The PDK used here is ASAP7 with modified .lib files: the timing, capacitance and power values were changed, while the .lef, .gds and wire RC files are unchanged. All results below are for the modified .lib, and differ from what the original PDK gives.

`src/rtl/seq_alu_disp.sv`:
```
// seq_alu_disp
//   Multi-cycle ALU with seven-segment display output. An operation is
//   requested with start while the block is idle. The block computes add,
//   subtract, shift-add multiply or restoring divide. It then converts the
//   displayable value to BCD with a sequential double-dabble. The result,
//   the error flag and the segment pattern are presented together on the
//   done cycle.
//
// Ports
//   clk    in   rising-edge clock
//   rst_n  in   asynchronous active-low reset
//   start  in   operation request, sampled only while busy=0
//   a, b   in   WIDTH-bit unsigned operands
//   func   in   opcode: 000 add, 001 sub, 010 mul, 011 div, 1xx reserved
//   busy   out  high from the accepting edge through the done cycle
//   done   out  one-cycle pulse when out/err/seg carry a new result
//   out    out  2*WIDTH-bit registered result
//   err    out  registered error / negative-difference flag
//   seg    out  DIGITS active-low digits, digit i at seg[7i+6:7i], {g..a}
module seq_alu_disp #(
    parameter int WIDTH  = 6,
    parameter int DIGITS = 4
) (
    input  logic                  clk,
    input  logic                  rst_n,
    input  logic                  start,
    input  logic [WIDTH-1:0]      a,
    input  logic [WIDTH-1:0]      b,
    input  logic [2:0]            func,
    output logic                  busy,
    output logic                  done,
    output logic [2*WIDTH-1:0]    out,
    output logic                  err,
    output logic [7*DIGITS-1:0]   seg
);

    localparam int RW = 2 * WIDTH;
    localparam int BW = 4 * DIGITS;
    localparam int SW = 7 * DIGITS;
    localparam int CW = $clog2(RW + 1);

    localparam logic [2:0] F_ADD = 3'b000;
    localparam logic [2:0] F_SUB = 3'b001;
    localparam logic [2:0] F_MUL = 3'b010;
    localparam logic [2:0] F_DIV = 3'b011;

    localparam logic [6:0] SEG_DASH  = 7'b0111111;
    localparam logic [6:0] SEG_BLANK = 7'b1111111;

    function automatic longint unsigned pow10(input int n);
        longint unsigned p;
        p = 1;
        for (int i = 0; i < n; i++) p = p * 10;
        return p;
    endfunction

    // Largest value that fits on the display; anything above shows dashes.
    localparam longint unsigned DISP_MAX = pow10(DIGITS) - 1;

    function automatic logic [6:0] seg_digit(input logic [3:0] d);
        logic [6:0] s;
        case (d)
            4'd0:    s = 7'b1000000;
            4'd1:    s = 7'b1111001;
            4'd2:    s = 7'b0100100;
            4'd3:    s = 7'b0110000;
            4'd4:    s = 7'b0011001;
            4'd5:    s = 7'b0010010;
            4'd6:    s = 7'b0000010;
            4'd7:    s = 7'b1111000;
            4'd8:    s = 7'b0000000;
            4'd9:    s = 7'b0010000;
            default: s = SEG_BLANK;
        endcase
        return s;
    endfunction

    // Leading zeros blank from the top down; digit 0 always shows.
    function automatic logic [SW-1:0] seg_encode(input logic [BW-1:0] bcd,
                                                 input logic          dash);
        logic [SW-1:0] s;
        logic          lead;
        s    = '1;
        lead = 1'b1;
        for (int i = DIGITS - 1; i >= 0; i--) begin
            if (dash) begin
                s[7*i +: 7] = SEG_DASH;
            end else if (lead && (i != 0) && (bcd[4*i +: 4] == 4'd0)) begin
                s[7*i +: 7] = SEG_BLANK;
            end else begin
                lead        = 1'b0;
                s[7*i +: 7] = seg_digit(bcd[4*i +: 4]);
            end
        end
        return s;
    endfunction

    localparam logic [SW-1:0] SEG_RST = seg_encode('0, 1'b0);

    // Double-dabble correction: every BCD nibble >= 5 gets +3 before a shift.
    function automatic logic [BW-1:0] dabble_adj(input logic [BW-1:0] bcd);
        logic [BW-1:0] r;
        r = bcd;
        for (int i = 0; i < DIGITS; i++) begin
            if (r[4*i +: 4] >= 4'd5) r[4*i +: 4] = r[4*i +: 4] + 4'd3;
        end
        return r;
    endfunction

    typedef enum logic [1:0] {
        S_IDLE,
        S_CALC,
        S_CONV,
        S_DONE
    } state_t;

    state_t           state_q, state_d;
    logic [CW-1:0]    cnt_q;

    // Operation registers (loaded on accept, no reset needed).
    logic [2:0]       func_r;
    logic [WIDTH-1:0] a_r, b_r;
    logic [RW-1:0]    acc_r, mcand_r;
    logic [WIDTH-1:0] mplier_r, rem_r, quot_r;
    logic [RW-1:0]    res_r;
    logic             err_r, dash_r;
    logic [RW-1:0]    sh_r;
    logic [BW-1:0]    bcd_r;

    logic [CW-1:0]    calc_len;
    logic             calc_last, conv_last;

    logic [RW-1:0]    mul_acc_nxt;
    logic [WIDTH:0]   rem_sh;
    logic             div_ge;
    logic [WIDTH-1:0] rem_nxt, quot_nxt;

    logic [WIDTH:0]   sum;
    logic [WIDTH-1:0] absdiff;
    logic [RW-1:0]    res_nxt, disp_nxt;
    logic             err_nxt, dash_nxt;

    logic [BW+RW-1:0] dd_cat;
    logic [BW-1:0]    bcd_nxt;
    logic [RW-1:0]    sh_nxt;

    assign calc_len  = ((func_r == F_MUL) || (func_r == F_DIV)) ? CW'(WIDTH) : CW'(1);
    assign calc_last = (cnt_q == calc_len - CW'(1));
    assign conv_last = (cnt_q == CW'(RW - 1));

    // Shift-add multiply step, LSB of the multiplier first.
    assign mul_acc_nxt = acc_r + (mplier_r[0] ? mcand_r : '0);

    // Restoring divide step: bring down the next dividend bit (MSB first),
    // subtract the divisor only when it fits.
    assign rem_sh   = {rem_r, quot_r[WIDTH-1]};
    assign div_ge   = (rem_sh >= {1'b0, b_r});
    assign rem_nxt  = div_ge ? WIDTH'(rem_sh - {1'b0, b_r}) : rem_sh[WIDTH-1:0];
    assign quot_nxt = {quot_r[WIDTH-2:0], div_ge};

    assign sum     = {1'b0, a_r} + {1'b0, b_r};
    assign absdiff = (a_r < b_r) ? (b_r - a_r) : (a_r - b_r);

    always_comb begin
        res_nxt  = '0;
        err_nxt  = 1'b0;
        dash_nxt = 1'b0;
        case (func_r)
            F_ADD: res_nxt = RW'(sum);
            F_SUB: begin
                res_nxt = RW'(absdiff);
                err_nxt = (a_r < b_r);
            end
            F_MUL: res_nxt = mul_acc_nxt;
            F_DIV: begin
                if (b_r == '0) begin
                    res_nxt  = '1;
                    err_nxt  = 1'b1;
                    dash_nxt = 1'b1;
                end else begin
                    res_nxt = {rem_nxt, quot_nxt};
                end
            end
            default: begin
                err_nxt  = 1'b1;
                dash_nxt = 1'b1;
            end
        endcase
        // A successful divide displays only the quotient.
        disp_nxt = (func_r == F_DIV) ? RW'(quot_nxt) : res_nxt;
        if (64'(disp_nxt) > DISP_MAX) dash_nxt = 1'b1;
    end

    assign dd_cat  = {dabble_adj(bcd_r), sh_r} << 1;
    assign bcd_nxt = dd_cat[RW +: BW];
    assign sh_nxt  = dd_cat[RW-1:0];

    always_comb begin
        state_d = state_q;
        busy    = 1'b0;
        done    = 1'b0;
        case (state_q)
            S_IDLE: begin
                if (start) state_d = S_CALC;
            end
            S_CALC: begin
                busy = 1'b1;
                if (calc_last) state_d = S_CONV;
            end
            S_CONV: begin
                busy = 1'b1;
                if (conv_last) state_d = S_DONE;
            end
            S_DONE: begin
                busy    = 1'b1;
                done    = 1'b1;
                state_d = S_IDLE;
            end
            default: state_d = S_IDLE;
        endcase
    end

    always_ff @(posedge clk or negedge rst_n) begin
        if (!rst_n) begin
            state_q <= S_IDLE;
            cnt_q   <= '0;
            out     <= '0;
            err     <= 1'b0;
            seg     <= SEG_RST;
        end else begin
            state_q <= state_d;
            if (state_d != state_q) begin
                cnt_q <= '0;
            end else if ((state_q == S_CALC) || (state_q == S_CONV)) begin
                cnt_q <= cnt_q + CW'(1);
            end
            // The final BCD shift and the output load share this edge.
            if ((state_q == S_CONV) && conv_last) begin
                out <= res_r;
                err <= err_r;
                seg <= seg_encode(bcd_nxt, dash_r);
            end
        end
    end

    always_ff @(posedge clk) begin
        case (state_q)
            S_IDLE: begin
                if (start) begin
                    a_r      <= a;
                    b_r      <= b;
                    func_r   <= func;
                    acc_r    <= '0;
                    mcand_r  <= RW'(a);
                    mplier_r <= b;
                    rem_r    <= '0;
                    quot_r   <= a;
                end
            end
            S_CALC: begin
                if (func_r == F_MUL) begin
                    acc_r    <= mul_acc_nxt;
                    mcand_r  <= mcand_r << 1;
                    mplier_r <= mplier_r >> 1;
                end
                // Divide by zero skips the iterations but keeps the timing.
                if ((func_r == F_DIV) && (b_r != '0)) begin
                    rem_r  <= rem_nxt;
                    quot_r <= quot_nxt;
                end
                if (calc_last) begin
                    res_r  <= res_nxt;
                    err_r  <= err_nxt;
                    dash_r <= dash_nxt;
                    sh_r   <= disp_nxt;
                    bcd_r  <= '0;
                end
            end
            S_CONV: begin
                sh_r  <= sh_nxt;
                bcd_r <= bcd_nxt;
            end
            default: ;
        endcase
    end

endmodule

```
`config.mk`:
```
export PLATFORM = asap7
export DESIGN_NAME = seq_alu_disp
export DESIGN_NICKNAME = d
export VERILOG_FILES = /design/src/rtl/seq_alu_disp.sv
export SDC_FILE = /design/constraint.sdc
export NUM_CORES = 1
export LEC_CHECK = 0
export BUFFER_PORTS_ARGS = -buffer_cell BUFx4_ASAP7_75t_R
export CORE_MARGIN = 2
export CORE_UTILIZATION = 39
export CORNER = WC
export DETAILED_ROUTE_END_ITERATION = 16
export PLACE_DENSITY = 0.55
export SLEW_MARGIN = 20
export SYNTH_ARGS = -nofsm -noshare
export SYNTH_HDL_FRONTEND = slang
export SYNTH_SLANG_ARGS = --single-unit
export WC_NLDM_LIB_FILES = /design/modified/asap7sc7p5t_AO_RVT_SS_nldm_211120.lib /design/modified/asap7sc7p5t_INVBUF_RVT_SS_nldm_220122.lib /design/modified/asap7sc7p5t_OA_RVT_SS_nldm_211120.lib /design/modified/asap7sc7p5t_SIMPLE_RVT_SS_nldm_211120.lib /design/modified/asap7sc7p5t_SEQ_RVT_SS_nldm_220123.lib
```
`constraint.sdc`:
```
# times in ps, capacitances in fF
create_clock -name clk -period 652 [get_ports clk]
set_input_delay 163 -clock clk [delete_from_list [all_inputs] [get_ports clk]]
set_output_delay 163 -clock clk [all_outputs]
set_load 1 [all_outputs]
```
`asap7_excerpts/config.mk`:
```
# Some lines of asap7/config.mk
# The design's config.mk overrides what is set with ?=.
export DONT_USE_CELLS          = *x1p*_ASAP7* *xp*_ASAP7*
export DONT_USE_CELLS          += SDF* ICG*
export IO_PLACER_H             ?= M4
export IO_PLACER_V             ?= M5
export PLACE_DENSITY ?= 0.60
export MIN_ROUTING_LAYER       ?= M2
export MIN_CLK_ROUTING_LAYER   ?= M4
export MAX_ROUTING_LAYER       ?= M7
```
`asap7_excerpts/tech.lef`:
```
# Some lines of asap7/lef/asap7_tech_1x_201209.lef
LAYER M1
  TYPE ROUTING ;
  DIRECTION VERTICAL ;
  PITCH 0.036 ;
  WIDTH 0.018 ;
END M1
LAYER M2
  TYPE ROUTING ;
  DIRECTION HORIZONTAL ;
  WIDTH 0.018 ;
  PITCH 0.045 0.036 ;
END M2
LAYER M3
  TYPE ROUTING ;
  DIRECTION VERTICAL ;
  PITCH 0.036 ;
  WIDTH 0.018 ;
END M3
LAYER M4
  TYPE ROUTING ;
  DIRECTION HORIZONTAL ;
  PITCH 0.048 ;
  WIDTH 0.024 ;
END M4
LAYER M5
  TYPE ROUTING ;
  DIRECTION VERTICAL ;
  PITCH 0.048 ;
  WIDTH 0.024 ;
END M5
LAYER M6
  TYPE ROUTING ;
  DIRECTION HORIZONTAL ;
  PITCH 0.064 ;
  WIDTH 0.032 ;
END M6
LAYER M7
  TYPE ROUTING ;
  DIRECTION VERTICAL ;
  PITCH 0.064 ;
  WIDTH 0.032 ;
  TYPE ROUTING ;
  DIRECTION VERTICAL ;
END M7
# Some lines of asap7/lef/asap7sc7p5t_28_R_1x_220121a.lef
SITE asap7sc7p5t
  CLASS CORE ;
  SIZE 0.054 BY 0.270 ;
END asap7sc7p5t
```
`asap7_excerpts/setRC.tcl`:
```
# Some lines of asap7/setRC.tcl
# Resistance in kohm and capacitance in fF, per um of wire. Final timing uses extracted values instead.
set_layer_rc -layer M2 -resistance 4.62311E-02 -capacitance 1.84542E-01
set_layer_rc -layer M3 -resistance 3.63251E-02 -capacitance 1.53955E-01
set_layer_rc -layer M4 -resistance 2.03083E-02 -capacitance 1.89434E-01
set_layer_rc -layer M5 -resistance 1.93005E-02 -capacitance 1.71593E-01
set_layer_rc -layer M6 -resistance 1.18619E-02 -capacitance 1.76146E-01
set_layer_rc -layer M7 -resistance 1.25311E-02 -capacitance 1.47030E-01
set_wire_rc -signal -resistance 3.23151E-02 -capacitance 1.73323E-01
set_wire_rc -clock -resistance 5.13971E-02 -capacitance 1.44549E-01
```
`asap7_excerpts/modified/cells.lib`:
```
/* Modified .lib (not the original ASAP7 values) */
/* Excerpt of the modified library that the flow read. It holds, for a selection of cell families,
   the type with the most total area after synthesis of the first run. Some cells of the worst setup
   path after synthesis of the first run are included. Delay tables are given for some arcs of that
   path, cut to the rows and columns near its slews and loads. Of an arc's conditions, only those
   that set its delay on the path are kept. The other tables are samples, cut to their first index
   points. Units and nominal conditions, the same in each file, are given once. Other cells,
   attributes and tables are omitted. */
/* /design/modified/asap7sc7p5t_AO_RVT_SS_nldm_211120.lib (modified) */
library (asap7sc7p5t_AO_RVT_SS_nldm_211120) {
  delay_model : table_lookup;
  capacitive_load_unit (1,ff);
  leakage_power_unit : "1pW";
  time_unit : "1ps";
  voltage_unit : "1V";
  nom_voltage : 0.63;
  lu_table_template (delay_template_7x7_x1) {
    variable_1 : input_net_transition;
    variable_2 : total_output_net_capacitance;
  }
  power_lut_template (power_template_7x7_x1) {
    variable_1 : input_transition_time;
    variable_2 : total_output_net_capacitance;
  }
  cell (AO21x1_ASAP7_75t_R) {
    area : 0.08748;
    leakage_power () {
      value : 1276.46;
    }
    pin (Y) {
      direction : output;
      function : "(A1 * A2) + (B)";
      internal_power () {
        related_pin : "B";
        when : "(!A1 * !A2)";
        rise_power (power_template_7x7_x1) {
          index_1 ("5, 10, 20");
          index_2 ("0.72, 1.44");
          values ( \
            "0.108989, 0.112564", \
            "0.105832, 0.109546", \
            "0.100027, 0.103313" \
          );
        }
      }
    }
    pin (A1) {
      direction : input;
      capacitance : 0.473346;
      rise_capacitance : 0.473346;
      fall_capacitance : 0.466495;
    }
    pin (A2) {
      direction : input;
      capacitance : 0.485992;
      rise_capacitance : 0.485773;
      fall_capacitance : 0.485992;
    }
    pin (B) {
      direction : input;
      capacitance : 0.48681;
      rise_capacitance : 0.483314;
      fall_capacitance : 0.48681;
    }
  }
  cell (AOI22x1_ASAP7_75t_R) {
    area : 0.1458;
    pin (Y) {
      direction : output;
      function : "(!A1 * !B1) + (!A1 * !B2) + (!A2 * !B1) + (!A2 * !B2)";
      timing () {
        related_pin : "A2";
        timing_sense : negative_unate;
        timing_type : combinational;
        when : "(A1 * !B1 * B2)";
        cell_rise (delay_template_7x7_x1) {
          index_1 ("20, 40, 80");
          index_2 ("2.88, 5.76");
          values ( \
            "20.7561, 31.6516", \
            "24.4559, 35.4073", \
            "31.2578, 42.9483" \
          );
        }
      }
    }
    pin (A1) {
      direction : input;
      capacitance : 0.908644;
      rise_capacitance : 0.908644;
      fall_capacitance : 0.896602;
    }
    pin (A2) {
      direction : input;
      capacitance : 1.03232;
      rise_capacitance : 1.03232;
      fall_capacitance : 1.03191;
    }
    pin (B1) {
      direction : input;
      capacitance : 0.829038;
      rise_capacitance : 0.829038;
      fall_capacitance : 0.82639;
    }
    pin (B2) {
      direction : input;
      capacitance : 0.955282;
      rise_capacitance : 0.946441;
      fall_capacitance : 0.955282;
    }
  }
}
/* /design/modified/asap7sc7p5t_INVBUF_RVT_SS_nldm_220122.lib (modified) */
library (asap7sc7p5t_INVBUF_RVT_SS_nldm_211120) {
  lu_table_template (delay_template_7x7_x1) {
    variable_1 : input_net_transition;
    variable_2 : total_output_net_capacitance;
  }
  cell (BUFx2_ASAP7_75t_R) {
    area : 0.0729;
    leakage_power () {
      value : 1471;
    }
    pin (Y) {
      direction : output;
      function : "A";
      timing () {
        related_pin : "A";
        timing_sense : positive_unate;
        timing_type : combinational;
        cell_fall (delay_template_7x7_x1) {
          index_1 ("20, 40, 80");
          index_2 ("2.88, 5.76, 11.52");
          values ( \
            "40.6156, 49.1478, 64.8099", \
            "48.2171, 56.7154, 72.2152", \
            "60.5351, 69.3604, 85.1077" \
          );
        }
      }
    }
    pin (A) {
      direction : input;
      capacitance : 0.54702;
      rise_capacitance : 0.54702;
      fall_capacitance : 0.546885;
    }
  }
  cell (INVx1_ASAP7_75t_R) {
    area : 0.04374;
    leakage_power () {
      value : 820.303;
    }
    pin (Y) {
      direction : output;
      function : "!A";
      timing () {
        related_pin : "A";
        timing_sense : negative_unate;
        timing_type : combinational;
        cell_fall (delay_template_7x7_x1) {
          index_1 ("40, 80");
          index_2 ("0.72, 1.44, 2.88");
          values ( \
            "19.0407, 24.9455, 33.8397", \
            "25.6781, 34.1902, 46.6695" \
          );
        }
      }
    }
    pin (A) {
      direction : input;
      capacitance : 0.61928;
      rise_capacitance : 0.61928;
      fall_capacitance : 0.61858;
    }
  }
}
/* /design/modified/asap7sc7p5t_OA_RVT_SS_nldm_211120.lib (modified) */
library (asap7sc7p5t_OA_RVT_SS_nldm_211120) {
  lu_table_template (delay_template_7x7_x1) {
    variable_1 : input_net_transition;
    variable_2 : total_output_net_capacitance;
  }
  cell (OA21x2_ASAP7_75t_R) {
    area : 0.10206;
    leakage_power () {
      value : 3843.35;
    }
    pin (Y) {
      direction : output;
      function : "(A1 * B) + (A2 * B)";
    }
    pin (A1) {
      direction : input;
      capacitance : 0.569436;
      rise_capacitance : 0.564247;
      fall_capacitance : 0.569436;
    }
    pin (A2) {
      direction : input;
      capacitance : 0.602646;
      rise_capacitance : 0.602646;
      fall_capacitance : 0.601781;
    }
    pin (B) {
      direction : input;
      capacitance : 0.590085;
      rise_capacitance : 0.590085;
      fall_capacitance : 0.583357;
    }
  }
  cell (OA31x2_ASAP7_75t_R) {
    area : 0.2187;
    pin (Y) {
      direction : output;
      function : "(A1 * B1) + (A2 * B1) + (A3 * B1)";
      timing () {
        related_pin : "A3";
        timing_sense : positive_unate;
        timing_type : combinational;
        cell_rise (delay_template_7x7_x1) {
          index_1 ("10, 20");
          index_2 ("1.44, 2.88");
          values ( \
            "24.1789, 28.1127", \
            "26.0445, 29.9677" \
          );
        }
      }
    }
    pin (A1) {
      direction : input;
      capacitance : 0.911477;
      rise_capacitance : 0.900431;
      fall_capacitance : 0.911477;
    }
    pin (A2) {
      direction : input;
      capacitance : 0.916204;
      rise_capacitance : 0.907718;
      fall_capacitance : 0.916204;
    }
    pin (A3) {
      direction : input;
      capacitance : 1.11454;
      rise_capacitance : 1.11454;
      fall_capacitance : 1.11105;
    }
    pin (B1) {
      direction : input;
      capacitance : 0.517435;
      rise_capacitance : 0.517435;
      fall_capacitance : 0.511107;
    }
  }
}
/* /design/modified/asap7sc7p5t_SIMPLE_RVT_SS_nldm_211120.lib (modified) */
library (asap7sc7p5t_SIMPLE_RVT_SS_nldm_211120) {
  lu_table_template (delay_template_7x7_x1) {
    variable_1 : input_net_transition;
    variable_2 : total_output_net_capacitance;
  }
  power_lut_template (power_template_7x7_x1) {
    variable_1 : input_transition_time;
    variable_2 : total_output_net_capacitance;
  }
  cell (AND3x1_ASAP7_75t_R) {
    area : 0.08748;
    leakage_power () {
      value : 2352.17;
    }
    pin (Y) {
      direction : output;
      function : "(A * B * C)";
      timing () {
        related_pin : "C";
        timing_sense : positive_unate;
        timing_type : combinational;
        cell_rise (delay_template_7x7_x1) {
          index_1 ("10, 20, 40");
          index_2 ("0.72, 1.44");
          values ( \
            "19.8129, 23.1154", \
            "20.9767, 24.264", \
            "23.0909, 26.391" \
          );
        }
      }
    }
    pin (A) {
      direction : input;
      capacitance : 0.537695;
      rise_capacitance : 0.536105;
      fall_capacitance : 0.537695;
    }
    pin (B) {
      direction : input;
      capacitance : 0.50091;
      rise_capacitance : 0.50091;
      fall_capacitance : 0.491944;
    }
    pin (C) {
      direction : input;
      capacitance : 0.500136;
      rise_capacitance : 0.500136;
      fall_capacitance : 0.489437;
    }
  }
  cell (FAx1_ASAP7_75t_R) {
    area : 0.20412;
    leakage_power () {
      value : 4311.11;
    }
    pin (CON) {
      direction : output;
      function : "(!A * !B) + (!A * !CI) + (!B * !CI)";
      timing () {
        related_pin : "CI";
        timing_sense : negative_unate;
        timing_type : combinational;
        when : "(!A * B)";
        cell_rise (delay_template_7x7_x1) {
          index_1 ("10, 20");
          index_2 ("0.72, 1.44, 2.88, 5.76");
          values ( \
            "24.9135, 33.0027, 48.7812, 80.1856", \
            "27.211, 35.3061, 51.1639, 82.5324" \
          );
        }
      }
    }
    pin (SN) {
      direction : output;
      function : "(A * B * !CI) + (A * !B * CI) + (!A * B * CI) + (!A * !B * !CI)";
    }
    pin (A) {
      direction : input;
      capacitance : 1.53009;
      rise_capacitance : 1.53009;
      fall_capacitance : 1.52709;
    }
    pin (B) {
      direction : input;
      capacitance : 1.67419;
      rise_capacitance : 1.67326;
      fall_capacitance : 1.67419;
    }
    pin (CI) {
      direction : input;
      capacitance : 1.27045;
      rise_capacitance : 1.26626;
      fall_capacitance : 1.27045;
    }
  }
  cell (NAND2x1_ASAP7_75t_R) {
    area : 0.08748;
    leakage_power () {
      value : 1397.26;
    }
    pin (Y) {
      direction : output;
      function : "(!A) + (!B)";
      timing () {
        related_pin : "A";
        timing_sense : negative_unate;
        timing_type : combinational;
        cell_rise (delay_template_7x7_x1) {
          index_1 ("5, 10");
          index_2 ("0.72, 1.44");
          values ( \
            "9.66157, 12.7251", \
            "10.7228, 13.8127" \
          );
        }
      }
      internal_power () {
        related_pin : "B";
        rise_power (power_template_7x7_x1) {
          index_1 ("5, 10, 20");
          index_2 ("0.72, 1.44");
          values ( \
            "0.139351, 0.143709", \
            "0.133628, 0.139085", \
            "0.129183, 0.132127" \
          );
        }
      }
    }
    pin (A) {
      direction : input;
      capacitance : 1.04514;
      rise_capacitance : 1.04514;
      fall_capacitance : 1.00843;
    }
    pin (B) {
      direction : input;
      capacitance : 1.04462;
      rise_capacitance : 1.04452;
      fall_capacitance : 1.04462;
    }
  }
  cell (NOR2x1_ASAP7_75t_R) {
    area : 0.08748;
    leakage_power () {
      value : 1880.02;
    }
    pin (Y) {
      direction : output;
      function : "(!A * !B)";
      timing () {
        related_pin : "A";
        timing_sense : negative_unate;
        timing_type : combinational;
        cell_rise (delay_template_7x7_x1) {
          index_1 ("5, 10");
          index_2 ("0.72, 1.44, 2.88");
          values ( \
            "9.76129, 13.0164, 19.4554", \
            "10.9038, 14.183, 20.6485" \
          );
        }
      }
    }
    pin (A) {
      direction : input;
      capacitance : 1.12825;
      rise_capacitance : 1.09571;
      fall_capacitance : 1.12825;
    }
    pin (B) {
      direction : input;
      capacitance : 1.14678;
      rise_capacitance : 1.14678;
      fall_capacitance : 1.14472;
    }
  }
  cell (OR3x1_ASAP7_75t_R) {
    area : 0.08748;
    leakage_power () {
      value : 1285.86;
    }
    pin (Y) {
      direction : output;
      function : "(A) + (B) + (C)";
      timing () {
        related_pin : "C";
        timing_sense : positive_unate;
        timing_type : combinational;
        cell_fall (delay_template_7x7_x1) {
          index_1 ("20, 40");
          index_2 ("0.72, 1.44");
          values ( \
            "36.106, 40.4124", \
            "38.97, 43.2712" \
          );
        }
      }
    }
    pin (A) {
      direction : input;
      capacitance : 0.626064;
      rise_capacitance : 0.626064;
      fall_capacitance : 0.62522;
    }
    pin (B) {
      direction : input;
      capacitance : 0.582429;
      rise_capacitance : 0.574912;
      fall_capacitance : 0.582429;
    }
    pin (C) {
      direction : input;
      capacitance : 0.583023;
      rise_capacitance : 0.572839;
      fall_capacitance : 0.583023;
    }
  }
  cell (TIEHIx1_ASAP7_75t_R) {
    area : 0.04374;
    leakage_power () {
      value : 1.69278;
    }
    pin (H) {
      direction : output;
      function : "1";
    }
  }
  cell (XNOR2x2_ASAP7_75t_R) {
    area : 0.16038;
    leakage_power () {
      value : 3804.75;
    }
    pin (Y) {
      direction : output;
      function : "(A * B) + (!A * !B)";
      timing () {
        related_pin : "A";
        timing_sense : positive_unate;
        timing_type : combinational;
        when : "B";
        cell_rise (delay_template_7x7_x1) {
          index_1 ("10, 20, 40");
          index_2 ("1.44, 2.88");
          values ( \
            "22.823, 26.8686", \
            "24.6155, 28.6536", \
            "28.1082, 32.1201" \
          );
        }
      }
    }
    pin (A) {
      direction : input;
      capacitance : 1.06459;
      rise_capacitance : 1.06362;
      fall_capacitance : 1.06459;
    }
    pin (B) {
      direction : input;
      capacitance : 1.01337;
      rise_capacitance : 1.01337;
      fall_capacitance : 0.912905;
    }
  }
}
/* /design/modified/asap7sc7p5t_SEQ_RVT_SS_nldm_220123.lib (modified) */
library (asap7sc7p5t_SEQ_RVT_SS_nldm_220123) {
  lu_table_template (delay_template_7x7) {
    variable_1 : input_net_transition;
    variable_2 : total_output_net_capacitance;
  }
  power_lut_template (passive_power_template_7x1) {
    variable_1 : input_transition_time;
  }
  cell (DFFHQNx1_ASAP7_75t_R) {
    area : 0.2916;
    leakage_power () {
      value : 3840.85;
    }
    pin (QN) {
      direction : output;
      function : "IQN";
      timing () {
        related_pin : "CLK";
        timing_sense : non_unate;
        timing_type : rising_edge;
        cell_fall (delay_template_7x7) {
          index_1 ("5, 10");
          index_2 ("2.88, 5.76, 11.52");
          values ( \
            "97.5558, 118.119, 151.813", \
            "99.5232, 120.092, 153.781" \
          );
        }
      }
    }
    pin (CLK) {
      direction : input;
      capacitance : 0.41984;
      rise_capacitance : 0.419773;
      fall_capacitance : 0.41984;
      internal_power () {
        when : "(!D * !QN)";
        fall_power (passive_power_template_7x1) {
          index_1 ("5, 10, 20");
          values ( \
            "0.464841, 0.462675, 0.458455" \
          );
        }
      }
    }
    pin (D) {
      direction : input;
      capacitance : 0.493242;
      rise_capacitance : 0.493242;
      fall_capacitance : 0.487538;
    }
    ff (IQN,IQNN) {
      clocked_on : "CLK";
      next_state : "!D";
    }
  }
}
```
Results with the modified .lib:
# == Word level (Yosys, flattened, before mapping) ==
# Memory sizes are Yosys's and may differ from the RTL's.
# Index checks and enable logic that the tools add are counted.
# word_totals
n_memories,4
mem_bits_ro,448
out_inout_bits,43
elab_cells,130
reg_bits,146
# classes
eq_ne,13
mux,54
order_cmp,6
n_reduce_logical,24
add_sub_neg,11
# mem_list
name,words,word_bits,read_ports,rd_ports_with_merged_regs,wr,line,rtl
(name not given),16,7,1,0,0,62,case (d)
(name not given),16,7,1,0,0,62,
(name not given),16,7,1,0,0,62,
(name not given),16,7,1,0,0,62,
# op_table
operator,count
$mux 12,8
$pmux 12 s2,3
$mux 7,7
$mux 6,8
$pmux 12 s4,1
$pmux 6 s2,3
$pmux 16 s2,1
$mux 4,5
$sub 6x6->6,3
$ge 4x3->1 const B,4
$mux 16,1
$add 12x12->12,1
$add 4x2->4 const B,3
$logic_not 4->1,3
$mux 1,9
$pmux 2 s4,1
$add 6x6->7,1
$ge 7x6->1,1
$eq 3x2->1 const B,2
$logic_not 6->1,1
$lt 6x6->1,1
$mux 2,3
$mux 3,2
$ne 2x2->1 const B,3
other kinds (22),33

# == Longest topological paths before layout ==
# Gate-level depths: netlist of the first run.
# depth
depth_word,13
ltp_mapped,13

# == Worst setup path after synthesis of the first run ==
# OpenSTA, ideal clock, no wires.
# synth_timing
kind,flip-flop to flip-flop
from,reg mplier_r[0]
to,reg sh_r[8]
path_stages_with_launch,14
required_ps,622.5
slack_ps,49.2
arrival_time_ps,573.3
synth_period_minus_slack_ps,602.8
setup_ps,29.5
path_cell_list,DFFHQNx1 > BUFx2 > BUFx2 > OR2x2 > FAx1 > INVx1 > OR3x1 > OA211x2 > OA211x2 > AOI22x1 > OR3x1 > XNOR2x2 > AND3x1 > OA31x2
# synth_between
elab_chain_cells,6
# synth_lines
item,line,rtl
start: declaration,124,"logic [WIDTH-1:0] mplier_r, rem_r, quot_r;"
start signal: assignment,264,mplier_r <= mplier_r >> 1;
$mux 12,152,assign mul_acc_nxt = acc_r + (mplier_r[0] ? mcand_r : '0);
$add 12x12->12,152,
$pmux 12 s4,168,case (func_r)
$mux 12,190,disp_nxt = (func_r == F_DIV) ? RW'(quot_nxt) : res_nxt;
$mux 12,271,if (calc_last) begin
$pmux 12 s2,247,case (state_q)
end signal: assignment,275,sh_r <= disp_nxt;
end signal: assignment,280,sh_r <= sh_nxt;
end: declaration,127,logic [RW-1:0] sh_r;
# No other way between the ends. The select of a mux whose other input is x is not followed.
# A chain may end at the register's enable or synchronous reset.

# == Worst setup path in the final report of the first run ==
# layout_timing
from,reg state_q[0]
to,out busy
# layout_between
elab_chain_cells,3
elab_cells_between_ends,5
# layout_lines
item,line,rtl
start: declaration,117,"state_t state_q, state_d;"
start signal: assignment,231,state_q <= state_d;
$eq 2x1->1 / $eq 2x2->1 (equally long branches),202,case (state_q)
$reduce_or 3->1 (no line) *,n/a,
$mux 1 *,202,
end: declaration,30,"output logic busy,"
# Mark *: on every way between the ends. The rest lies on a longest branch, timed or not.

# == The excerpt's cells in the synthesized netlist of the first run ==
# synth_cell_usage
lib_cell,count,area_um2
DFFHQNx1,99,28.868
AO21x1,100,8.748
NAND2x1,80,6.998
BUFx2,78,5.686
OA21x2,55,5.613
INVx1,120,5.249
OR3x1,50,4.374
XNOR2x2,25,4.010
AND3x1,43,3.762
NOR2x1,36,3.149
AOI22x1,15,2.187
OA31x2,7,1.531
FAx1,7,1.429
TIEHIx1,1,0.044
types not in the excerpt (28),337,52.342
all cells,1053,133.990

# == Cell delays on the worst setup path before layout of the first run ==
# OpenSTA, ideal clock, no wires.
# synth_launch
kind,flip-flop to flip-flop
launch_clk_at_ps,0.0
# synth_path_arcs
lib_cell,arc,edge_in_out,in_slew_ps,fanout,load_cap_fF,arc_delay_ps,t_out_ps
DFFHQNx1,CLK to QN,rise to fall,0.0,6,4.12,104.4,104.4
BUFx2,A to Y,fall to fall,71.7,10,5.54,66.1,170.5
BUFx2,A to Y,fall to fall,38.9,10,8.14,62.7,233.2
OR2x2,B to Y,fall to fall,50.9,1,1.27,36.8,270.0
FAx1,CI to CON,fall to rise,13.9,2,1.68,36.6,306.6
INVx1,A to Y,rise to fall,72.2,3,1.94,36.5,343.1
OR3x1,C to Y,fall to fall,38.8,1,0.41,36.9,380.0
OA211x2,C to Y,fall to fall,13.6,3,2.31,39.6,419.6
OA211x2,A1 to Y,fall to fall,18.5,5,3.16,37.7,457.3
AOI22x1,A2 to Y,fall to rise,21.3,4,3.33,22.7,480.0
OR3x1,A to Y,rise to rise,36.8,1,1.06,24.4,504.5
XNOR2x2,A to Y,rise to rise,16.4,2,1.54,24.3,528.7
AND3x1,C to Y,rise to rise,13.9,1,1.11,22.1,550.8
OA31x2,A3 to Y,rise to rise,14.8,1,0.49,22.5,573.3
# synth_path_end
arrival_time_ps,573.3
required_ps,622.5
slack_ps,49.2

Results with the modified .lib:
==> impl_metrics.tcl, run 1 <==
set metrics [dict create \
    r2r_start "mplier_r[0]$_DFFE_PP_" \
    fmax_mhz 1760 \
    vdd_drop_max_uv 2750 \
    dieHeight_um 22.5 \
    ctsHtreeMaxLevel 4 \
    power_w 0.00148 \
    drc 0 \
    p_switching_w 0.000570 \
    n_fill_cell 1760 \
    internal-power_w 0.000910 \
    yosysSeqAreaShare 0.348 \
    drive_gt1_frac 0.306 \
    clockRootBuffer "BUFx4" \
    vias_per_cell 7.47 \
    p_comb_frac 0.541 \
    cp-start-kind "flip-flop" \
    cts_buffers 17 \
    rsz0062_at_grt "no" \
    synth_cells 1053 \
    clock_path_buffers 2 \
    yosysWarnings 1 \
    cp-startpoint "state_q[0]$_DFF_PN0_" \
    portBuffers 60 \
    hold_viol 0 \
    insertion_delay_ps 145 \
    via_count 9379 \
    place_hpwl_um 2140 \
    place_area_um2 141 \
    cts.sink_count 146 \
    grt_pass1_vias 8301 \
    place_congestion 0.562 \
    drt_iter0_drc 206 \
    wl_per_cell_um 2.27 \
    start_util 0.395 \
    maxCapViolations 0 \
    tightest_slew_ps 231 \
    grt_pass1_wl_um 4480 \
    die-area_um2 508 \
    num_rows 68 \
    gr-total-overflow 0 \
    cp_slowest_cell "DFFASRHQNx1" \
    clkPwrFrac 0.175 \
    diodes 0 \
    core_um2 339 \
    finalSetupViolations 0 \
    finalCriticalPeriod_ps 568 \
    syn2layout_area_growth_pct 9.63 \
    path_delay_family "flip-flops" \
    ios 61 \
    setup_tns_ps 0 \
    fin_nets 1131 \
    endpoint_kind "output pin" \
    grt_max_degree 48 \
    synthTopCellsByArea "DFFHQNx1 22%, DFFASRHQNx1 13%, AO21x1 6.5%" \
    synth_area_um2 134 \
    slew_headroom 0.278 \
    p_leak_nw 2180 \
    swShare 0.384 \
    cp.buffers_inverters 1 \
    status "finished, final reports clean" \
    cp.arrival_ps 405 \
    finClkSkew_ps 10.8 \
    cts_setup_buffers 0 \
    path_cells "NAND2x1 -> BUFx4" \
    synth-seq-cells 146 \
    finalInstanceArea_um2 147 \
    period_share 0.871 \
    required_ps 489 \
    finalWirelength_um 2850 \
    synth_top_area_cell "DFFHQNx1" \
    drtAntennaViolNets 0 \
    avgSynthCellArea_um2 0.127 \
    setup.worst_path.class "reg -> out" \
    p_seq_frac 0.284 \
    postLayoutCoreUtil 0.433 \
    clkSlewWorstSetupHoldPaths_ps 30 \
    min_path_type "in -> reg" \
    track_usage 0.0681 \
    hold_buffers 0 \
    drt_pass1_iterations 5 \
    maxSlewViolCount 0 \
    cpPeakStageDelay_ps 153 \
    die_x_um 22.5 \
    synth_cell_types 42 \
    min-delay-start "func[2]" \
    cp_max_fo 8 \
    synth_top_area_frac 0.215 \
    power.density_nw_per_um2 10100 \
    cts-resized-gates 0 \
    cts_tree "done" \
]
flip-flops by register name (all words and copies together) (netlist names), 12 cells and up:
name	cells
mcand_r	12
res_r	12
seg	28
acc_r	12
bcd_r	16
out	12
sh_r	12
power by group through the flow:
stage                     Combinational (W)  Clock (W)  Sequential (W)
after floorplan                    0.000786          0        0.000379
after global placement             0.000801          0        0.000428
after detailed placement           0.000803          0        0.000428
after CTS                          0.000805   0.000262        0.000421
after global routing               0.000840   0.000271        0.000427
final                              0.000802   0.000260        0.000420
through the flow:
stage | std cells | setup WS, ps | hold slack [ps]
after floorplan | 1099 | 49.2 | 67.4
after global placement | 1223 | 122 | 70.2
after detailed placement | 1223 | 116 | 69.7
after CTS | 1255 | 82.6 | 42.7
after global routing | 1255 | 67.8 | 36.8
final | 1255 | 83.8 | 49.4
final timing paths:
check                                           to  depth (start not counted)  slack [ps]
setup / recovery                              busy                          2          84
hold / removal                 func_r[2]$_DFFE_PP_                          2          49
setup reg to reg           acc_r[11]$_SDFFCE_PN0P_                         10         108
hold reg to reg                 out[5]$_DFFE_PN0P_                          1          68
max in group asynchronous      seg[13]$_DFFE_PN1P_                          1         471
min in group asynchronous     state_q[0]$_DFF_PN0_                          1          60
synth_stat cells, drive strengths merged:
cell type / number
AND4: 7
MAJ: 10
AO21: 100
AOI211: 1
INV: 121
AO22: 6
DFFHQN: 99
NOR3: 5
OR5: 2
OAI21: 32
XOR2: 12
OA211: 39
OR3: 50
AND3: 43
OA31: 7
NOR2: 36
AOI21: 33
OR2: 36
BUF: 82
AOI22: 15
OA21: 55
DFFASRHQN: 47
AO31: 3
NAND2: 80
OA22: 11
FA: 7
TIEHI: 1
AO211: 2
AO222: 2
OAI22: 18
OR4: 5
AND2: 34
OA33: 2
AOI221: 3
XNOR2: 25
AO221: 4
AO32: 17
AND5: 1
metal layers:
| metal | up-vias | global-route usage | routed length (µm) |
|---|---|---|---|
| M1 | 3664 | - | - |
| M2 | 5340 | 0.162 | 1240 |
| M3 | 329 | 0.136 | 1400 |
| M4 | 46 | 0.0179 | 173 |
| M5 | 0 | 0.0135 | 40 |
| M6 | 0 | 0 | 0 |
| M7 | - | 0 | 0 |
layout make-up:
cell class                      instances  area (µm²)  area share
Tap cell                              136        3.97      0.0270
Sequential cell                       146        46.7       0.318
Timing Repair Buffer                   70        7.03      0.0478
Inverter                              121        5.31      0.0361
Tie cell                               47        2.06      0.0140
Multi-Input combinational cell        703        75.8       0.516
Clock buffer                           21        4.65      0.0317
Clock inverter                         11        1.34     0.00913
logic make-up after synthesis:
logic type,count (synthesis),synth area share
simple gates,299,0.200
buf+inv,203,0.0852
fa+ha+maj,17,0.0205
flops,146,0.348
xor+xnor,37,0.0443
other cells,1,0.000326
compound gates,350,0.301
cells in the final DEF (no fill, tap or decap), types with 3 or more instances in the layout:
cell type,netlist,routed
AOI22x1,15,15
AO221x1,4,4
OA21x2,55,55
AO32x1,17,17
INVx1,120,120
DFFASRHQNx1,47,47
OA31x2,7,7
XOR2x2,12,12
OR3x1,50,50
BUFx4,1,61
AND2x2,34,34
TIEHIx1,1,47
NOR2x1,36,36
XNOR2x2,25,25
OA22x2,11,11
OR2x2,36,36
AO21x1,100,100
INVx6,0,3
OR4x1,5,5
AO22x1,6,6
NOR3x1,5,5
AOI21x1,33,33
INVx4,0,3
MAJx2,10,10
BUFx2,78,6
OA211x2,39,39
FAx1,7,7
AOI221x1,3,3
OAI22x1,18,18
AND4x1,7,7
DFFHQNx1,99,98
INVx5,0,4
AND3x1,43,43
AO31x2,3,3
BUFx10,0,18
OAI21x1,32,32
NAND2x1,80,80
worst reg2reg max path, delay by kind of cell, from the launching register on:
| kind | cells | stage delay [ps] |
|---|---|---|
| AO/OA/AOI/OAI | 3 | 73 |
| buffers and inverters | 1 | 108 |
| AND/OR/NAND/NOR | 6 | 231 |
| flip-flops | 1 | 105 |
(Power assumes the default switching activity.)
==> run 2: changes to the inputs <==
Clock period 652 ps to 730 ps, I/O delays scaled along.
Results with the modified .lib:
==> impl_metrics.tcl, run 2 (synthesized netlist as in run 1, its figures left out) <==
set metrics [dict create \
    cp.arrival_ps 396 \
    p_seq_frac 0.288 \
    track_usage 0.0675 \
    cts_buffers 17 \
    status "finished, final reports clean" \
    slew_headroom 0.276 \
    wl_per_cell_um 2.26 \
    r2r_start "state_q[1]$_DFF_PN0_" \
    cts.sink_count 146 \
    reg2reg_depth 8 \
    via_count 9241 \
    drive_gt1_frac 0.303 \
    die_x_um 22.5 \
    finalCriticalPeriod_ps 579 \
    min_path_type "reg -> reg" \
    internal-power_w 0.000821 \
    rsz0062_at_grt "no" \
    ctsHtreeMaxLevel 4 \
    hold-path-cell-count 1 \
    layout_common_cells "120 x INVx1, 100 x AO21x1, 98 x DFFHQNx1" \
    tightest_slew_ps 232 \
    drtAntennaViolNets 0 \
    period_share 0.793 \
    path_delay_family "flip-flops" \
    cpPeakStageDelay_ps 148 \
    maxCapViolations 0 \
    top_register "seg" \
    clkSlewWorstSetupHoldPaths_ps 29 \
    die-area_um2 508 \
    cts_tree "done" \
    cp-start-kind "flip-flop" \
    maxSlewViolCount 0 \
    swShare 0.378 \
    path_cells "NAND2x1 -> BUFx4" \
    dieHeight_um 22.5 \
    start_util 0.395 \
    vdd_drop_max_uv 2570 \
    cp.buffers_inverters 1 \
    grt_pass1_vias 8282 \
    p_leak_nw 2170 \
    cp_slowest_cell "DFFASRHQNx1" \
    clkPwrFrac 0.177 \
    endpoint_kind "output pin" \
    required_ps 548 \
    place_congestion 0.555 \
    hold_viol 0 \
    place_hpwl_um 2100 \
    hold_buffers 0 \
    layout_commonest_cell "INVx1" \
    drt_pass1_iterations 4 \
    largest_reg_flops 28 \
    diodes 0 \
    n_fill_cell 1770 \
    vias_per_cell 7.39 \
    core_um2 339 \
    drt_iter0_drc 154 \
    cp.depth 2 \
    grt_max_degree 48 \
    finClkSkew_ps 9.59 \
    top_regs "seg x28, bcd_r x16" \
    portBuffers 60 \
    ios 61 \
    finalWirelength_um 2820 \
    num_rows 68 \
    drc 0 \
    insertion_delay_ps 143 \
    p_switching_w 0.000501 \
    setup_tns_ps 0 \
    fin_nets 1128 \
    power.density_nw_per_um2 9040 \
    clock_path_buffers 2 \
    grt_pass1_wl_um 4450 \
    gr-total-overflow 0 \
    clockRootBuffer "BUFx4" \
    cts-resized-gates 0 \
    power_w 0.00132 \
    p_comb_frac 0.534 \
    finalSetupViolations 0 \
    fmax_mhz 1730 \
    cp-startpoint "state_q[0]$_DFF_PN0_" \
    setup.worst_path.class "reg -> out" \
    cts_setup_buffers 0 \
    syn2layout_area_growth_pct 9.30 \
    cp_max_fo 8 \
    min-delay-start "sh_r[6]$_DFFE_PP_" \
]
[run 2: cell types whose count changed in the layout (fill, tap and decap cells not counted)]
cell,change
BUFx6f,-1
BUFx2,-3
BUFx8,+3
CKINVDCx5p33,-1
INVx3,+2
INVx5,-3
BUFx5,+1
INVx6,-2
[run 2: per-layer routing]
metal / routed length, µm / track usage
M7: 0 / 0
M6: 0 / 0
M5: 38 / 0.0132
M4: 175 / 0.0185
M3: 1360 / 0.132
M2: 1250 / 0.164
[run 2: final timing paths]
check	to	slack (ps)
max	busy	151
min	sh_r[7]$_DFFE_PP_	68
max reg2reg	cnt_q[0]$_DFFE_PN0P_	167
min reg2reg	sh_r[7]$_DFFE_PP_	68
max in group asynchronous	seg[7]$_DFFE_PN1P_	526
min in group asynchronous	seg[4]$_DFFE_PN0P_	82
[run 2: layout make-up]
class,count,area (µm²),share of cell area
multi-input combinational,703,75.8,0.518
sequential,146,46.7,0.319
timing repair buffer,67,6.78,0.0463
inverter,121,5.31,0.0362
clock buffer,24,5.18,0.0353
tap,136,3.97,0.0271
tie,47,2.06,0.0140
clock inverter,7,0.627,0.00428
[run 2: through the flow]
stage / hold WS [ps] / std cells / area (µm²) / setup WS [ps] / utilization
after global placement: 72.1 / 1220 / 141 / 194 / 0.415
after global routing: 56.6 / 1251 / 146 / 126 / 0.432
after detailed placement: 73.6 / 1220 / 141 / 181 / 0.415
after CTS: 63.8 / 1251 / 146 / 143 / 0.432
after floorplan: 67.4 / 1099 / 136 / 127 / -
final: 68.3 / 1251 / 146 / 151 / 0.432
[run 2: power groups by stage]
stage	Combinational, W	Sequential, W	Clock [W]
floorplan	0.000702	0.000338	0
global placement	0.000709	0.000388	0
detailed placement	0.000710	0.000388	0
CTS	0.000711	0.000382	0.000238
global route	0.000744	0.000388	0.000245
finish	0.000708	0.000382	0.000235
==> run 3: changes to the inputs <==
Settings changed: PLACE_DENSITY 0.55 to 0.57.
Clock period 730 ps to 510 ps, I/O delays scaled along.
Results with the modified .lib:
==> impl_metrics.tcl, run 3 (synthesized netlist as in run 1, its figures left out) <==
set metrics [dict create \
    core_um2 339 \
    largest_reg_flops 28 \
    start_util 0.395 \
    diodes 0 \
    via_count 9425 \
    hold-path-cell-count 2 \
    layout_commonest_cell "INVx1" \
    drc 0 \
    m4_usage 0.0192 \
    dieHeight_um 22.5 \
    place_area_um2 143 \
    slew_headroom 0.283 \
    die_x_um 22.5 \
    p_leak_nw 2220 \
    r2r-end "acc_r[11]$_SDFFCE_PN0P_" \
    postLayoutCoreUtil 0.441 \
    gr-total-overflow 0 \
    grt_max_degree 48 \
    dp_cells 1251 \
    cts.sink_count 146 \
    period_share 0.995 \
    cts_buffers 17 \
    portBuffers 60 \
    insertion_delay_ps 143 \
    min_path_type "in -> reg" \
    power.density_nw_per_um2 13000 \
    setup_tns_ps 0 \
    min-delay-start "func[0]" \
    rsz0062_at_grt "yes" \
    dr_wl_m3_um 1450 \
    place_hpwl_um 2180 \
    syn2layout_area_growth_pct 11.7 \
    top_regs "seg x28, bcd_r x16" \
    worstHoldEndpoint "func_r[0]$_DFFE_PP_" \
    drt_pass1_iterations 4 \
    final_cell_count_no_fill 1288 \
    finalWirelength_um 2880 \
    layout_common_cells "120 x INVx1, 99 x AO21x1, 98 x DFFHQNx1" \
    cp.arrival_ps 623 \
    route.m4.wl_um 179 \
    endpoint_kind "flip-flop" \
    finClkSkew_ps 10.3 \
    ios 61 \
    reg2reg_depth 10 \
    clockRootBuffer "BUFx4" \
    finalCriticalPeriod_ps 508 \
    r2r_start "mplier_r[0]$_DFFE_PP_" \
    fin_nets 1164 \
    setup.worst_path.class "reg -> reg" \
    use_m2 0.159 \
    vias_per_cell 7.32 \
    die-area_um2 508 \
    required_ps 626 \
    drive_gt1_frac 0.327 \
    wl_per_cell_um 2.24 \
    clock_path_buffers 2 \
    clkSlewWorstSetupHoldPaths_ps 27 \
    tightest_slew_ps 229 \
    maxCapViolations 0 \
    drtAntennaViolNets 0 \
    finalInstanceArea_um2 150 \
    finalSetupViolations 0 \
    m3_usage 0.141 \
    num_rows 68 \
    ctsHtreeMaxLevel 4 \
    track_usage 0.0685 \
    place_congestion 0.570 \
    grt_pass1_vias 8463 \
    top_usage_layer "M2" \
    fmax_mhz 1970 \
    cp-start-kind "flip-flop" \
    reg2reg_slack_ps 2 \
    status "finished, final reports clean" \
    cp_max_fo 31 \
    top_register "seg" \
    maxSlewViolCount 0 \
    hold_buffers 0 \
    drt_iter0_drc 233 \
    grt_pass1_wl_um 4500 \
    hold_viol 0 \
    vdd_drop_max_uv 3810 \
    wl_m2_um 1220 \
    cts_tree "done" \
]
-- run 3: stage by stage --
step / hold WS, ps / worst slack, ps / power, W
6_report: 16.2 / 2.36 / 0.00195
5_1_grt: 3.84 / -7.12 / 0.00202
4_1_cts: 10.1 / 4.68 / 0.00195
3_5_place_dp: 69.9 / 11.8 / 0.00160
3_3_place_gp: 68.2 / 15.1 / 0.00160
2_1_floorplan: 67.4 / -60.4 / 0.00149
-- run 3: how the worst max path moves through the flow --
stage	start	end	slack, ps	cells after the start
finish	mplier_r[0]$_DFFE_PP_	acc_r[11]$_SDFFCE_PN0P_	2	10
global route	mplier_r[0]$_DFFE_PP_	acc_r[11]$_SDFFCE_PN0P_	-7	10
CTS	state_q[0]$_DFF_PN0_	busy	5	3
detailed placement	mplier_r[0]$_DFFE_PP_	sh_r[8]$_DFFE_PP_	12	11
global placement	mplier_r[0]$_DFFE_PP_	acc_r[11]$_SDFFCE_PN0P_	15	10
floorplan	mplier_r[0]$_DFFE_PP_	sh_r[8]$_DFFE_PP_	-60	13
-- run 3: timing repair --
item,4_1_cts,5_1_grt
endpoints found under the setup margin,1,9
setup buffers,3,2
pin swaps,0,9
endpoints found under the hold margin,0,0
resized for setup,3,3
-- run 3: final cells by class --
type / count / area, µm²
Clock inverter: 8 / 0.787
Sequential cell: 146 / 46.7
Inverter: 121 / 5.31
Tap cell: 136 / 3.97
Multi-Input combinational cell: 703 / 75.9
Timing Repair Buffer: 103 / 9.74
Fill cell: 1784 / 189
Tie cell: 47 / 2.06
Clock buffer: 24 / 5.22
-- run 3: metal layers --
metal / vias up / share of wire
M1: 3731 / -
M2: 5303 / 0.42
M3: 354 / 0.50
M4: 37 / 0.062
M5: 0 / 0.011
M6: 0 / 0
M7: - / 0
-- run 3: power by group --
group | total, W | internal [W] | leakage, nW | switching, W
clock network | 0.000346 | 0.000231 | 101 | 0.000114
logic | 0.00108 | 0.000579 | 1670 | 0.000503
registers | 0.000519 | 0.000402 | 455 | 0.000117
total | 0.00195 | 0.00121 | 2220 | 0.000734
-- run 3: worst max-delay path, cell delays in order, from the launching register on --
cell	delay [ps]
DFFHQNx2	114
BUFx5	82
OA21x2	36
OR4x1	49
OA33x2	36
OA21x2	21
OR4x1	46
AND3x1	17
AND3x1	13
OR3x1	46
OAI22x1	15
